==> config.mk <==
export PLATFORM = ihp-sg13g2
export DESIGN_NAME = seg7_pair_decoder
export DESIGN_NICKNAME = d
export VERILOG_FILES = /design/src/rtl/seg7_pair_decoder.sv
export SDC_FILE = /design/constraint.sdc
export NUM_CORES = 1
export LEC_CHECK = 0
export BUFFER_PORTS_ARGS = -buffer_cell sg13g2_buf_2
export CAP_MARGIN = 20
export CORE_MARGIN = 22
export CORE_UTILIZATION = 57
export CTS_BUF_LIST = sg13g2_buf_8
export CTS_CLUSTER_SIZE = 8
export DETAILED_ROUTE_END_ITERATION = 7
export PLACE_DENSITY = 0.88
export SKIP_LAST_GASP = 1
export SYNTH_ARGS = -nofsm -noshare
export SYNTH_HDL_FRONTEND = slang
export SYNTH_SLANG_ARGS = --single-unit
export TNS_END_PERCENT = 1
==> constraint.sdc <==
create_clock -name clk -period 1.6 [get_ports clk]
set_input_delay 0.08 -clock clk [delete_from_list [all_inputs] [get_ports clk]]
set_output_delay 0.08 -clock clk [all_outputs]
set_load 0.01 [all_outputs]
==> src/rtl/seg7_pair_decoder.sv <==
`default_nettype none
// ============================================================================
// Module   : seg7_pair_decoder
// Brief    : Stability-qualified decoder of two active-low 7-segment buses
//            back to packed BCD with per-digit blank/error flags, delivered
//            over a valid/ready handshake.
// Options  : SEG7_HEX_DECODE_EN - also accept hex glyphs A,b,C,d,E,F.
// Revision : 1.0 - initial release
// ============================================================================
module seg7_pair_decoder #(
  parameter int STABLE_CYCLES = 4,
  parameter int CNT_W         = 4
) (
  input  logic       clk,
  input  logic       rst_n,
  input  logic [6:0] seg0,
  input  logic [6:0] seg1,
  output logic       out_valid,
  input  logic       out_ready,
  output logic [7:0] bcd,
  output logic [1:0] blank,
  output logic [1:0] err
);

  localparam logic [CNT_W-1:0] c_stable = CNT_W'(STABLE_CYCLES);

  typedef enum logic [0:0] {
    ST_TRACK    = 1'b0,
    ST_WAIT_ACK = 1'b1
  } state_t;

  state_t           r_state;
  state_t           w_state_nxt;
  logic [13:0]      w_in;
  logic [13:0]      r_sample;
  logic [13:0]      r_last;
  logic [CNT_W-1:0] r_cnt;
  logic             r_emitted;
  logic             r_valid;
  logic [7:0]       r_bcd;
  logic [1:0]       r_blank;
  logic [1:0]       r_err;
  logic             w_stable;
  logic             w_new_pair;
  logic             w_load;
  logic             w_ack;
  logic [5:0]       w_dec0;
  logic [5:0]       w_dec1;

  // Returns {err, blank, nibble} for one active-low gfedcba pattern.
  function automatic logic [5:0] dec7(input logic [6:0] pat);
    logic [5:0] res;
    res = 6'b10_0000;
    case (pat)
      7'b1000000: res = 6'b00_0000;
      7'b1111001: res = 6'b00_0001;
      7'b0100100: res = 6'b00_0010;
      7'b0110000: res = 6'b00_0011;
      7'b0011001: res = 6'b00_0100;
      7'b0010010: res = 6'b00_0101;
      7'b0000010: res = 6'b00_0110;
      7'b1111000: res = 6'b00_0111;
      7'b0000000: res = 6'b00_1000;
      7'b0010000: res = 6'b00_1001;
`ifdef SEG7_HEX_DECODE_EN
      7'b0001000: res = 6'b00_1010;
      7'b0000011: res = 6'b00_1011;
      7'b1000110: res = 6'b00_1100;
      7'b0100001: res = 6'b00_1101;
      7'b0000110: res = 6'b00_1110;
      7'b0001110: res = 6'b00_1111;
`endif
      7'b1111111: res = 6'b01_0000;
      default:    res = 6'b10_0000;
    endcase
    return res;
  endfunction

  assign w_in = {seg1, seg0};

  // The sample register runs through reset so a pair held across reset
  // counts its first post-reset edge as edge 1.
  always_ff @(posedge clk) begin
    r_sample <= w_in;
  end

  always_ff @(posedge clk) begin
    if (!rst_n) begin
      r_cnt <= '0;
    end else if (w_in != r_sample) begin
      r_cnt <= '0;
    end else if (r_cnt != c_stable) begin
      r_cnt <= r_cnt + 1'b1;
    end
  end

  assign w_stable   = (r_cnt == c_stable);
  assign w_new_pair = !r_emitted || (r_sample != r_last);
  assign w_dec0     = dec7(r_sample[6:0]);
  assign w_dec1     = dec7(r_sample[13:7]);

  always_ff @(posedge clk) begin
    if (!rst_n) begin
      r_state <= ST_TRACK;
    end else begin
      r_state <= w_state_nxt;
    end
  end

  always_comb begin
    w_state_nxt = r_state;
    w_load      = 1'b0;
    w_ack       = 1'b0;
    case (r_state)
      ST_TRACK: begin
        if (w_stable && w_new_pair) begin
          w_load      = 1'b1;
          w_state_nxt = ST_WAIT_ACK;
        end
      end
      ST_WAIT_ACK: begin
        if (out_ready) begin
          w_ack       = 1'b1;
          w_state_nxt = ST_TRACK;
        end
      end
      default: w_state_nxt = ST_TRACK;
    endcase
  end

  always_ff @(posedge clk) begin
    if (!rst_n) begin
      r_valid   <= 1'b0;
      r_bcd     <= 8'h00;
      r_blank   <= 2'b11;
      r_err     <= 2'b00;
      r_emitted <= 1'b0;
      r_last    <= '0;
    end else if (w_load) begin
      r_valid   <= 1'b1;
      r_bcd     <= {w_dec1[3:0], w_dec0[3:0]};
      r_blank   <= {w_dec1[4], w_dec0[4]};
      r_err     <= {w_dec1[5], w_dec0[5]};
      r_emitted <= 1'b1;
      r_last    <= r_sample;
    end else if (w_ack) begin
      r_valid   <= 1'b0;
    end
  end

  assign out_valid = r_valid;
  assign bcd       = r_bcd;
  assign blank     = r_blank;
  assign err       = r_err;

endmodule
`default_nettype wire

# [After elaboration in Yosys (flattened, before gate mapping)]
# Cells that the tools add are included.
[totals] reg_bits=47 inputBits=17 word_cells=53
[op_classes] add_sub_neg=1 eq_ne=24 n_mux=10 bitwise=2 reduce_logical=7
[op_table] cell="$pmux W6 S11" count=2
[op_table] cell="$eq A7 B7 Y1 const B" count=8
[op_table] cell="$eq A7 B5 Y1 const B" count=6
[op_table] cell="$eq A7 B6 Y1 const B" count=4
[op_table] cell="$ne A14 B14 Y1" count=2
[op_table] cell="$eq A7 B2 Y1 const B" count=2
[op_table] cell="$logic_not A7 Y1" count=2
[op_table] cell="$mux W1" count=7
[op_table] cell="$add A4 B1 Y4 const B" count=1
[op_table] cell="$eq A4 B3 Y1 const B" count=1
[op_table] cell="$ne A4 B3 Y1 const B" count=1
[op_table] cell="$not A1 Y1" count=2
[op_table] cell="$pmux W1 S2" count=1
[op_table] cell="$reduce_bool A2 Y1" count=1
[op_table] cell="$reduce_or A2 Y1" count=1
[op_table] cell="$logic_and A1 B1 Y1" count=1
[op_table] cell="$logic_not A1 Y1" count=1
[op_table] cell="$logic_or A1 B1 Y1" count=1

# [Longest topological paths before layout]
# Gate-level depths: netlist (run 1).
[depth] depth_word=6 ltp_mapped=8

# [Least setup slack after synthesis (run 1)]
# Ideal clock, no wire load.
[synth_path] kind="reg-to-reg" from="register r_sample[11]" to="register r_err[0] (netlist: err[0])" setup_time_ns=0.122 t_arrival_ns=1.065 setup_slack_ns=0.413 path_stages_with_launch=8 path_buffers=2 period_less_slack_ns=1.187 cell_sequence="dfrbpq_1 > buf_16 > xnor2_1 > nand4_1 > or4_1 > buf_4 > nand2_2 > mux2_1"
[synth_via] elab_chain_cells=5
[synth_lines] element="start, declared" line_no="35" text="logic [13:0] r_sample;"
[synth_lines] element="start signal, assigned" line_no="84" text="r_sample <= w_in;"
[synth_lines] element="$ne A14 B14 Y1" line_no="98" text="assign w_new_pair = !r_emitted || (r_sample != r_last);"
[synth_lines] element="$logic_or A1 B1 Y1" line_no="98"
[synth_lines] element="$logic_and A1 B1 Y1" line_no="116" text="if (w_stable && w_new_pair) begin"
[synth_lines] element="$mux W1" line_no="116"
[synth_lines] element="$mux W1" line_no="114" text="case (r_state)"
[synth_lines] element="end signal, assigned" line_no="143" text="r_err <= {w_dec1[5], w_dec0[5]};"
[synth_lines] element="end, declared" line_no="42" text="logic [1:0] r_err;"
# Every way passes these cells.
# A chain may end at the register's enable or synchronous reset.

# [Final worst setup path (run 1)]
[layout_path] from="register r_sample[8]" to="register r_last[2]"
[layout_via] elab_chain_cells=5
[layout_lines] element="$ne A14 B14 Y1" line_no="98"
[layout_lines] element="$logic_or A1 B1 Y1" line_no="98"
[layout_lines] element="$logic_and A1 B1 Y1" line_no="116"
[layout_lines] element="$mux W1" line_no="116"
[layout_lines] element="$mux W1" line_no="114"
[layout_lines] element="end signal, assigned" line_no="145" text="r_last <= r_sample;"
[layout_lines] element="end, declared" line_no="36" text="logic [13:0] r_last;"
# Every way passes these cells.

==> reports/results.ini, run 1 <==
[power_and_ir_drop]
power_density_mw_per_mm2=421
p_sw_uw=394
internal-power_uw=2070
power_frac_seq_pct=65.0
switching_share_pct=16.0
combPwrFrac_pct=6.5
ir_drop_uv=3800
power.share.clock_pct=28.5
p_leak_uw=0.195

[worst_setup_path]
critPathArrivalTime_ps=1480
cp_max_fo=8
cp.required_ps=1640
crit_path_top_delay_cell=or4_1
setup.worst_path.class=reg -> reg
cp-start-kind=flip-flop
cpPeakStageDelay_ps=340
endpoint_kind=flip-flop
crit_chain=xnor2_1 > nand4_1 > or4_1 > buf_1 > nand3_1 > a21oi_2

[sta]
drv_fanout=0
hold_viol_final=0
rsz0062_at_grt=no
finalSetupViolCount=0
finalCritPeriodShare_pct=89.8
fin_skew_ps=2.84
max_freq_mhz=696
tns_ps=0
tightest_slew_ps=353
period_minus_slack_ps=1440
relSlewSlack_pct=85.9
drv_slew=0

[run_status]
status=finished, final reports clean

[floorplanning]
io-pin-count=30
die_y_um=138
coreArea_mm2=0.00845
rows=24
tap_cells=0
die_area_mm2=0.0189
initial_core_util_pct=59.0
die_w_um=138

[synth]
synth_largest_area_cell=dfrbpq_1
synth-seq-area-share_pct=46.2
synthTopCellsByCount=dfrbpq_1 (47), o21ai_1 (28), nand3_1 (23), nand2_1 (20), xnor2_1 (18)
avgSynthCellArea_um2=17.1
synth_top_flop_cell=dfrbpq_1
yosysMostFrequentCell=dfrbpq_1
synth_area_mm2=0.00498
ys_seq_elements=47
ys_warn_count=1
synthTopCellsByArea=dfrbpq_1 (46%), xnor2_1 (5.2%), o21ai_1 (5.1%), a21oi_2 (4.7%), xor2_1 (4.4%)
synth_top_area_share_pct=46.2
synth_cell_types=35
synthCells=292

[global_routing]
grt_usage_pct=7.08
grt_pass1_vias=2352
grt_max_degree=9
grt-ovfl-total=0
grt_antenna_before_repair=0
grt_pass1_wl_mm=15.2

[route]
vias_per_cell=6.00
highest_layer=Metal4
first_pass_iters=4
route.antenna.remaining_nets=0
routedLengthmetal2_mm=5.08
wl_metal3_mm=4.09
drc=0
finalWirelength_mm=9.60
wl_per_cell_um=24.6
drtIter0Drc=242
via_count=2341
metal4_length_um=443

[clock_network]
post_cts_resized=0
cts_made_buffers=9
cts_tree=done
postCtsHoldBufs=7
cts_num_sinks=47
clk_pin_slew_ps=30
clockBufferDepth=2
htreeDepth=3
root_buffer=buf_8
clock_latency_ps=170
post-cts-setup-buffers=0

[final_layout]
final_layout_size_suffix_gt1_share_pct=16.2
fillerInstances=408
final_design_area_no_fill_mm2=0.00586
nNetsFinal=408
syn_to_final_growth_pct=17.6
diodes=0

[worst_hold_path]
hp-class=in -> reg

[placed_design]
gp_congestion=0.495
io_buffers=29
placed_cell_area_mm2=0.00543
dp_hpwl_mm=7.45

[run]
cap_violations=0

==> sequential cells by signal, summed over array words and instances (netlist names) <==
register   flops
blank          2
r_cnt          4
r_state        1
r_sample      14
err            2
bcd            8
r_last        14
r_emitted      1
out_valid      1
==> path summary, 6_finish.rpt <==
kind | startpoint | to | slack [ps] | depth (start not counted)
setup / recovery | r_sample[8] | r_last[2] | 160 | 6
hold / removal | seg1[4] | r_sample[11] | 20 | 1
setup reg to reg | r_sample[8] | r_last[2] | 160 | 6
hold reg to reg | out_valid | out_valid | 300 | 2
==> logic make-up after synthesis <==
logic type	count (synthesis)	share of synthesized area [%]
AOI/OAI and AO/OA	57	12.4
xor gates and xnor gates	33	9.61
buffers and inverters	38	8.81
DFF	47	46.2
muxes	5	1.82
other	1	0.146
and+or+nand+nor	111	21.0
==> critical path: cells and delay by family (launching register included) <==
kind | cells | cell delay (ps)
AND/OR/NAND/NOR | 3 | 630
AO/OA/AOI/OAI | 1 | 70
buffers and inverters | 1 | 190
flip-flops | 1 | 280
XOR/XNOR | 1 | 140
==> cell type report <==
cell class | count | area [µm²] | share of cell area [%]
sequential | 47 | 2300 | 39.3
multi-input combinational | 206 | 2240 | 38.1
clock buffer | 9 | 212 | 3.62
clock inverter | 1 | 5.44 | 0.0929
tie | 47 | 341 | 5.82
timing repair buffer | 69 | 706 | 12.0
inverter | 11 | 59.9 | 1.02
==> stage by stage <==
stage | std cells | total power, µW | hold slack [ps] | worst slack (ps) | utilization [%]
finish | 390 | 2470 | 17.1 | 163 | 69.4
CTS | 384 | 2460 | 0.362 | 188 | 68.2
detailed placement | 367 | 1750 | 183 | 199 | 64.3
floorplan | 338 | 1720 | 112 | 413 | -
global placement | 367 | 1750 | 180 | 216 | 64.3
global route | 390 | 2530 | 1.80 | 82.6 | 69.4
==> power groups by stage <==
stage,clock network [µW],registers (µW),logic (µW)
2_1_floorplan,0,1610,113
3_3_place_gp,0,1610,131
3_5_place_dp,0,1620,135
4_1_cts,715,1600,146
5_1_grt,754,1600,176
6_report,702,1600,161
==> layer usage <==
layer   up-vias  track usage (%)
Metal1     1197                -
Metal2     1060             18.7
Metal3       84             10.5
Metal4        0            0.220
Metal5        -                0
==> cells in the final DEF, fill, tap and decap left out, drive strengths merged <==
cell type,count
and2,5
nor3,10
mux2,5
buf,65
inv,12
nand3,23
nand4,13
nand2,21
a221oi,1
and4,1
xor2,15
a21o,1
nand2b,3
tiehi,47
nor4,11
a22oi,2
or4,3
a21oi,25
nor2,13
or2,2
or3,1
dfrbpq,47
dlygate4sd3,13
o21ai,28
nor2b,5
xnor2,18
No activity file was read; power rests on OpenSTA's default activity.
==> run 2, diff against run 1 <==
--- a/config.mk
+++ b/config.mk
@@ -7,6 +7,7 @@
 export LEC_CHECK = 0
 export BUFFER_PORTS_ARGS = -buffer_cell sg13g2_buf_2
 export CAP_MARGIN = 20
+export CORE_ASPECT_RATIO = 0.5
 export CORE_MARGIN = 22
 export CORE_UTILIZATION = 57
 export CTS_BUF_LIST = sg13g2_buf_8
==> reports/results.ini, run 2 (synthesis gave the netlist of run 1 again) <==
[route]
drc=0  ; unchanged
first_pass_iters=4  ; unchanged
routedLengthmetal2_mm=5.06  ; -0.26%
metal4_length_um=524  ; +18%
wl_metal3_mm=3.83  ; -6.2%
via_count=2381  ; +1.7%
finalWirelength_mm=9.42  ; -1.9%
route.antenna.remaining_nets=0  ; unchanged
wl_per_cell_um=24.0  ; -2.7%
vias_per_cell=6.06  ; +0.93%
drtIter0Drc=255  ; +5.4%

[sta]
period_minus_slack_ps=1510  ; +70.8 ps
fin_skew_ps=3.34  ; +0.497 ps
drv_fanout=0  ; unchanged
drv_slew=0  ; unchanged
max_freq_mhz=663  ; -4.7%
finalWorstSetupSlack_ps=92.1  ; -70.8 ps
finalSetupViolCount=0  ; unchanged
tns_ps=0  ; unchanged
tightest_slew_ps=290  ; -62.6 ps
finalCritPeriodShare_pct=94.2  ; +4.4 points
relSlewSlack_pct=88.4  ; +2.5 points
hold_viol_final=0  ; unchanged
rsz0062_at_grt=no

[worst_setup_path]
r2r_cells=8  ; +2
crit_path_top_delay_cell=dfrbpq_1
critPathArrivalTime_ps=1550  ; +70 ps
cp-start-kind=flip-flop
cpPeakStageDelay_ps=280  ; -60 ps
cp.required_ps=1640  ; about the same
r2r-end=r_last[7]
endpoint_kind=flip-flop
cp_max_fo=8  ; unchanged
crit_chain=xnor2_1 > nand4_1 > buf_2 > nor4_2 > buf_1 > buf_1 > o21ai_1 > a21oi_2
setup.worst_path.class=reg -> reg
timing.rr.start=r_sample[8]
crit_top_cell=buf_1
rrSetupSlack_ps=90  ; -70 ps

[clock_network]
clock_latency_ps=170  ; about the same
cts_made_buffers=9  ; unchanged
root_buffer=buf_8
clockBufferDepth=2  ; unchanged
htreeDepth=3  ; unchanged
cts_num_sinks=47  ; unchanged
clk_pin_slew_ps=30  ; about the same
cts_tree=done

[final_layout]
final_cells=393  ; +0.77%
nNetsFinal=411  ; +0.74%
syn_to_final_growth_pct=17.3
fillerInstances=388  ; -4.9%
diodes=0  ; unchanged
layout_common_cells=dfrbpq_1 (47), tiehi (47), buf_2 (31)
final_layout_size_suffix_gt1_share_pct=15.8  ; -0.38 points

[run_status]
status=finished, final reports clean

[global_routing]
grt_pass1_vias=2363  ; +0.47%
grt_pass1_wl_mm=14.7  ; -3.0%
grt_usage_pct=6.71  ; -0.37 points
grt_max_degree=9  ; unchanged
grt_antenna_before_repair=0  ; unchanged
grt-ovfl-total=0  ; unchanged

[floorplanning]
initial_core_util_pct=58.8  ; -0.24 points
die_w_um=176  ; +28%
coreArea_mm2=0.00848  ; +0.41%
tap_cells=0  ; unchanged
die_area_mm2=0.0194  ; +2.6%
io-pin-count=30  ; unchanged
rows=17  ; -29%
die_y_um=110  ; -20%

[placed_design]
placed_cells=370  ; +0.82%
gp_congestion=0.498  ; +0.61%
io_buffers=29  ; unchanged
dp_hpwl_mm=7.44  ; -0.20%
pre_cts_ws_ps=112  ; -86.4 ps

[worst_hold_path]
holdPathEnd=r_sample[11]
hp-class=in -> reg
holdPathStages=1  ; unchanged
min_from=seg1[4]

[power_and_ir_drop]
ir_drop_uv=4560  ; +20%
power_density_mw_per_mm2=420  ; about the same
p_leak_uw=0.204  ; +4.6%

[run]
cap_violations=0  ; unchanged

## run 2: cell count changes in the layout (fill, tap and decap cells not counted), sizes merged
cell	previous run	this run
buf	65	69
dlygate4sd3	13	12
## run 2: stage by stage
step                hold WS, ps  utilization [%]  power [µW]  area [µm²]
global placement            181             63.9        1750        5420
global route               2.79             68.9        2520        5840
detailed placement          183             63.9        1750        5420
floorplan                   112                -        1720        5320
finish                     11.8             68.9        2460        5840
CTS                      0.0796             67.8        2460        5750
## run 2: where the power goes
part	internal [µW]	switching [µW]
Clock	415	279
Sequential	1590	15.3
Combinational	66.9	91.9
## run 2: layout make-up
cell class                 count  area [µm²]  share of cell area (%)
sequential                    47        2300                    39.4
multi-input combinational    206        2240                    38.2
timing repair buffer          72         688                    11.8
tie                           47         341                    5.84
clock buffer                   9         212                    3.63
inverter                      11        59.9                    1.02
clock inverter                 1        5.44                  0.0931
## run 2: worst max path at each step
| stage | from | endpoint | depth (start not counted) |
|---|---|---|---|
| final | r_sample[8] | r_last[7] | 8 |
| after global placement | r_sample[8] | r_last[10] | 7 |
| after global routing | r_sample[10] | r_last[7] | 7 |
| after CTS | r_sample[8] | r_last[7] | 7 |
| after floorplan | r_sample[11] | err[0] | 7 |
| after detailed placement | r_sample[8] | r_last[7] | 7 |
## run 2: per-layer routing
layer	track usage, %	share of wire (%)	vias to the layer above
Metal1	-	-	1206
Metal5	0	0	-
Metal3	9.69	41	124
Metal4	0.0470	5.6	0
Metal2	18.1	54	1051
## run 2: what timing repair did
action	CTS	global route
endpoints found under the hold margin	7	5
hold buffers	7	5
setup buffers	0	1
endpoints found under the setup margin	0	4
gates resized for setup	0	0
## run 2: worst max-delay path, delay by kind of cell (launching register included)
family,cells,cell delay (ps)
buffers and inverters,3,460
AND/OR/NAND/NOR,2,300
flip-flops,1,280
AO/OA/AOI/OAI,2,200
XOR/XNOR,1,140
==> run 3, diff against run 2 <==
--- a/config.mk
+++ b/config.mk
@@ -5,6 +5,7 @@
 export SDC_FILE = /design/constraint.sdc
 export NUM_CORES = 1
 export LEC_CHECK = 0
+export ABC_AREA = 1
 export BUFFER_PORTS_ARGS = -buffer_cell sg13g2_buf_2
 export CAP_MARGIN = 20
 export CORE_ASPECT_RATIO = 0.5
@@ -13,9 +14,8 @@
 export CTS_BUF_LIST = sg13g2_buf_8
 export CTS_CLUSTER_SIZE = 8
 export DETAILED_ROUTE_END_ITERATION = 7
-export PLACE_DENSITY = 0.88
+export PLACE_DENSITY = 0.87
 export SKIP_LAST_GASP = 1
 export SYNTH_ARGS = -nofsm -noshare
 export SYNTH_HDL_FRONTEND = slang
 export SYNTH_SLANG_ARGS = --single-unit
-export TNS_END_PERCENT = 1
==> reports/results.ini, run 3 <==
[final_layout]
diodes=0  ; unchanged
final_cells=470  ; +20%
final_layout_size_suffix_gt1_share_pct=29.1  ; +13 points
fillerInstances=481  ; +24%
nNetsFinal=488  ; +19%
multi_input_area_mm2=0.00252  ; +13%
seq_area_mm2=0.00230  ; unchanged
layout_commonest_cell=nand2_1
syn_to_final_growth_pct=13.2
layout_common_cells=nand2_1 (68), nand2_2 (49), dfrbpq_1 (47), tiehi (47), inv_1 (42)

[synth]
ys_warn_count=1  ; unchanged
synth_comb_area_leader=simple AND/OR/NAND/NOR gates
synthCells=371  ; +27%
synthTopCellsByArea=dfrbpq_1 (42%), nand2_2 (9.7%), nand2_1 (9.0%), nor2_1 (5.0%), nor2_2 (4.2%)
synth-compound-area-share_pct=3.90  ; -8.5 points
synth_largest_area_cell=dfrbpq_1
synth_top_flop_cell=dfrbpq_1
synthSimpleGateAreaFrac_pct=40.5  ; +19 points
synth_cell_types=31  ; -11%
avgSynthCellArea_um2=14.8  ; -14%
synthTopCellsByCount=nand2_1 (68), nand2_2 (49), dfrbpq_1 (47), inv_1 (41), nor2_1 (38)
synth_area_mm2=0.00547  ; +9.8%
synthMuxAreaShare_pct=0  ; -1.8 points
ys_seq_elements=47  ; unchanged
yosysMostFrequentCell=nand2_1
synth-xor-area-share_pct=1.59  ; -8.0 points
synth_top_area_share_pct=42.1  ; -4.1 points
synth-seq-area-share_pct=42.1  ; -4.1 points

[floorplanning]
die_y_um=113  ; +2.9%
tap_cells=0  ; unchanged
io-pin-count=30  ; unchanged
die_area_mm2=0.0207  ; +6.6%
rows=18  ; +1
die_w_um=183  ; +3.6%
initial_core_util_pct=58.2  ; -0.56 points
coreArea_mm2=0.00941  ; +11%

[sta]
fin_skew_ps=2.24  ; -1.10 ps
max_freq_mhz=734  ; +11%
hold_viol_final=0  ; unchanged
whs_ps=16.8  ; +5.06 ps
relSlewSlack_pct=88.3  ; -0.10 points
finalCritPeriodShare_pct=85.1  ; -9.1 points
period_minus_slack_ps=1360  ; -146 ps
drv_slew=0  ; unchanged
tightest_slew_ps=293  ; +2.60 ps
tns_ps=0  ; unchanged
drv_fanout=0  ; unchanged
finalSetupViolCount=0  ; unchanged
rsz0062_at_grt=no

[worst_setup_path]
endpoint_kind=flip-flop
critPathBufInv=2  ; -1
crit_path_top_delay_cell=dfrbpq_1
timing.rr.start=r_sample[9]
critPathTopFamily=simple AND/OR/NAND/NOR gates
critPathCapture=bcd[7]
rrSetupSlack_ps=240  ; +150 ps
path_depth=11  ; +3
cp-start-kind=flip-flop
crit_chain=inv_2 > nand2_1 > nand2_2 > nor2_2 > nand2_1 > nor2_2 > nand2_2 > nand2b_2 > buf_1 > nand2b_2 > nor2b_2
cp_max_fo=8  ; unchanged
r2r_cells=11  ; +3
cpPeakStageDelay_ps=270  ; about the same
critPathArrivalTime_ps=1420  ; -130 ps
cp.required_ps=1660  ; +20 ps
r2r-end=bcd[7]
setup.worst_path.class=reg -> reg
critPathLaunch=r_sample[9]

[global_routing]
grt_antenna_before_repair=0  ; unchanged
grt_pass1_vias=2489  ; +5.3%
grt_max_degree=9  ; unchanged
grt-ovfl-total=0  ; unchanged
grt_usage_pct=6.46  ; -0.24 points
grt_pass1_wl_mm=15.1  ; +2.4%

[route]
wl_per_cell_um=20.2  ; -16%
finalWirelength_mm=9.48  ; +0.59%
drtIter0Drc=162  ; -36%
via_count=2423  ; +1.8%
vias_per_cell=5.16  ; -15%
route.antenna.remaining_nets=0  ; unchanged
first_pass_iters=4  ; unchanged
drc=0  ; unchanged

[worst_hold_path]
hp-class=in -> reg
holdPathStages=1  ; unchanged

[power_and_ir_drop]
ir_drop_uv=3640  ; -20%
power_uw=2450  ; -0.15%
power_density_mw_per_mm2=396  ; -5.8%
p_leak_uw=0.237  ; +16%

[clock_network]
cts_tree=done
htreeDepth=3  ; unchanged
clock_latency_ps=170  ; about the same
clk_pin_slew_ps=30  ; about the same
cts_made_buffers=9  ; unchanged
root_buffer=buf_8
cts_num_sinks=47  ; unchanged
clockBufferDepth=2  ; unchanged
post_cts_resized=0  ; unchanged

[placed_design]
dp_hpwl_mm=7.24  ; -2.7%
placed_cells=451  ; +22%
io_buffers=29  ; unchanged
gp_congestion=0.488  ; -2.0%

[run_status]
status=finished, final reports clean

[run]
cap_violations=0  ; unchanged

run 3: cell count changes after synthesis, moves of 12 or more:
cell      before  now
inv_1         11   41
xnor2_1       18    5
o21ai_1       28    3
nor2_1        12   38
nand2b_2       0   12
nand3_1       23   10
a21oi_2       16    2
nand2_1       20   68
nor2_2         1   21
nand2_2        1   49
xor2_1        15    1
run 3: area by class of cell:
type / count / share of cell area (%)
multi-input combinational: 264 / 40.7
sequential: 47 / 37.1
timing repair buffer: 56 / 8.75
tie: 47 / 5.50
inverter: 46 / 4.42
clock buffer: 9 / 3.43
clock inverter: 1 / 0.0878
run 3: logic make-up after synthesis:
logic type | after synthesis
compound gates | 20
xor+xnor | 6
buf+inv | 59
flops | 47
other cells | 1
simple gates | 238
run 3: how the worst min path moves through the flow:
| stage | slack (ps) | start | endpoint |
|---|---|---|---|
| after floorplan | 110 | seg0[0] | r_sample[0] |
| after global placement | 180 | seg1[3] | r_sample[10] |
| after detailed placement | 180 | seg1[3] | r_sample[10] |
| after CTS | 0.2 | seg0[2] | r_sample[2] |
| after global routing | 1 | seg0[4] | r_sample[4] |
| final | 20 | seg0[1] | r_sample[1] |
run 3: where the power goes:
part	internal, µW	switching [µW]
Clock	415	289
Combinational	54.2	87.1
Sequential	1590	19.7
run 3: worst reg2reg max path: stages, from the launching register on:
cell and delay [ps]:
dfrbpq_1 270, inv_2 90, nand2_1 90, nand2_2 60, nor2_2 60, nand2_1 60
nor2_2 90, nand2_2 60, nand2b_2 70, buf_1 230, nand2b_2 70, nor2b_2 90
run 3: through the flow:
| stage | setup slack, ps | cell area (µm²) | util (%) |
|---|---|---|---|
| final | 238 | 6200 | 65.9 |
| after global routing | 116 | 6200 | 65.9 |
| after CTS | 253 | 6120 | 65.0 |
| after detailed placement | 255 | 5830 | 62.0 |
| after global placement | 267 | 5830 | 62.0 |
| after floorplan | 556 | 5810 | - |
run 3: per-layer routing:
metal	wire length (µm)	track usage, %
Metal2	5050	16.6
Metal3	4000	9.87
Metal4	424	0.410
Metal5	0	0
run 3: timing repair:
action	CTS	global route
setup buffers	0	0
hold buffers	4	5
endpoints found under the hold margin	4	5
setup endpoints to repair	0	0
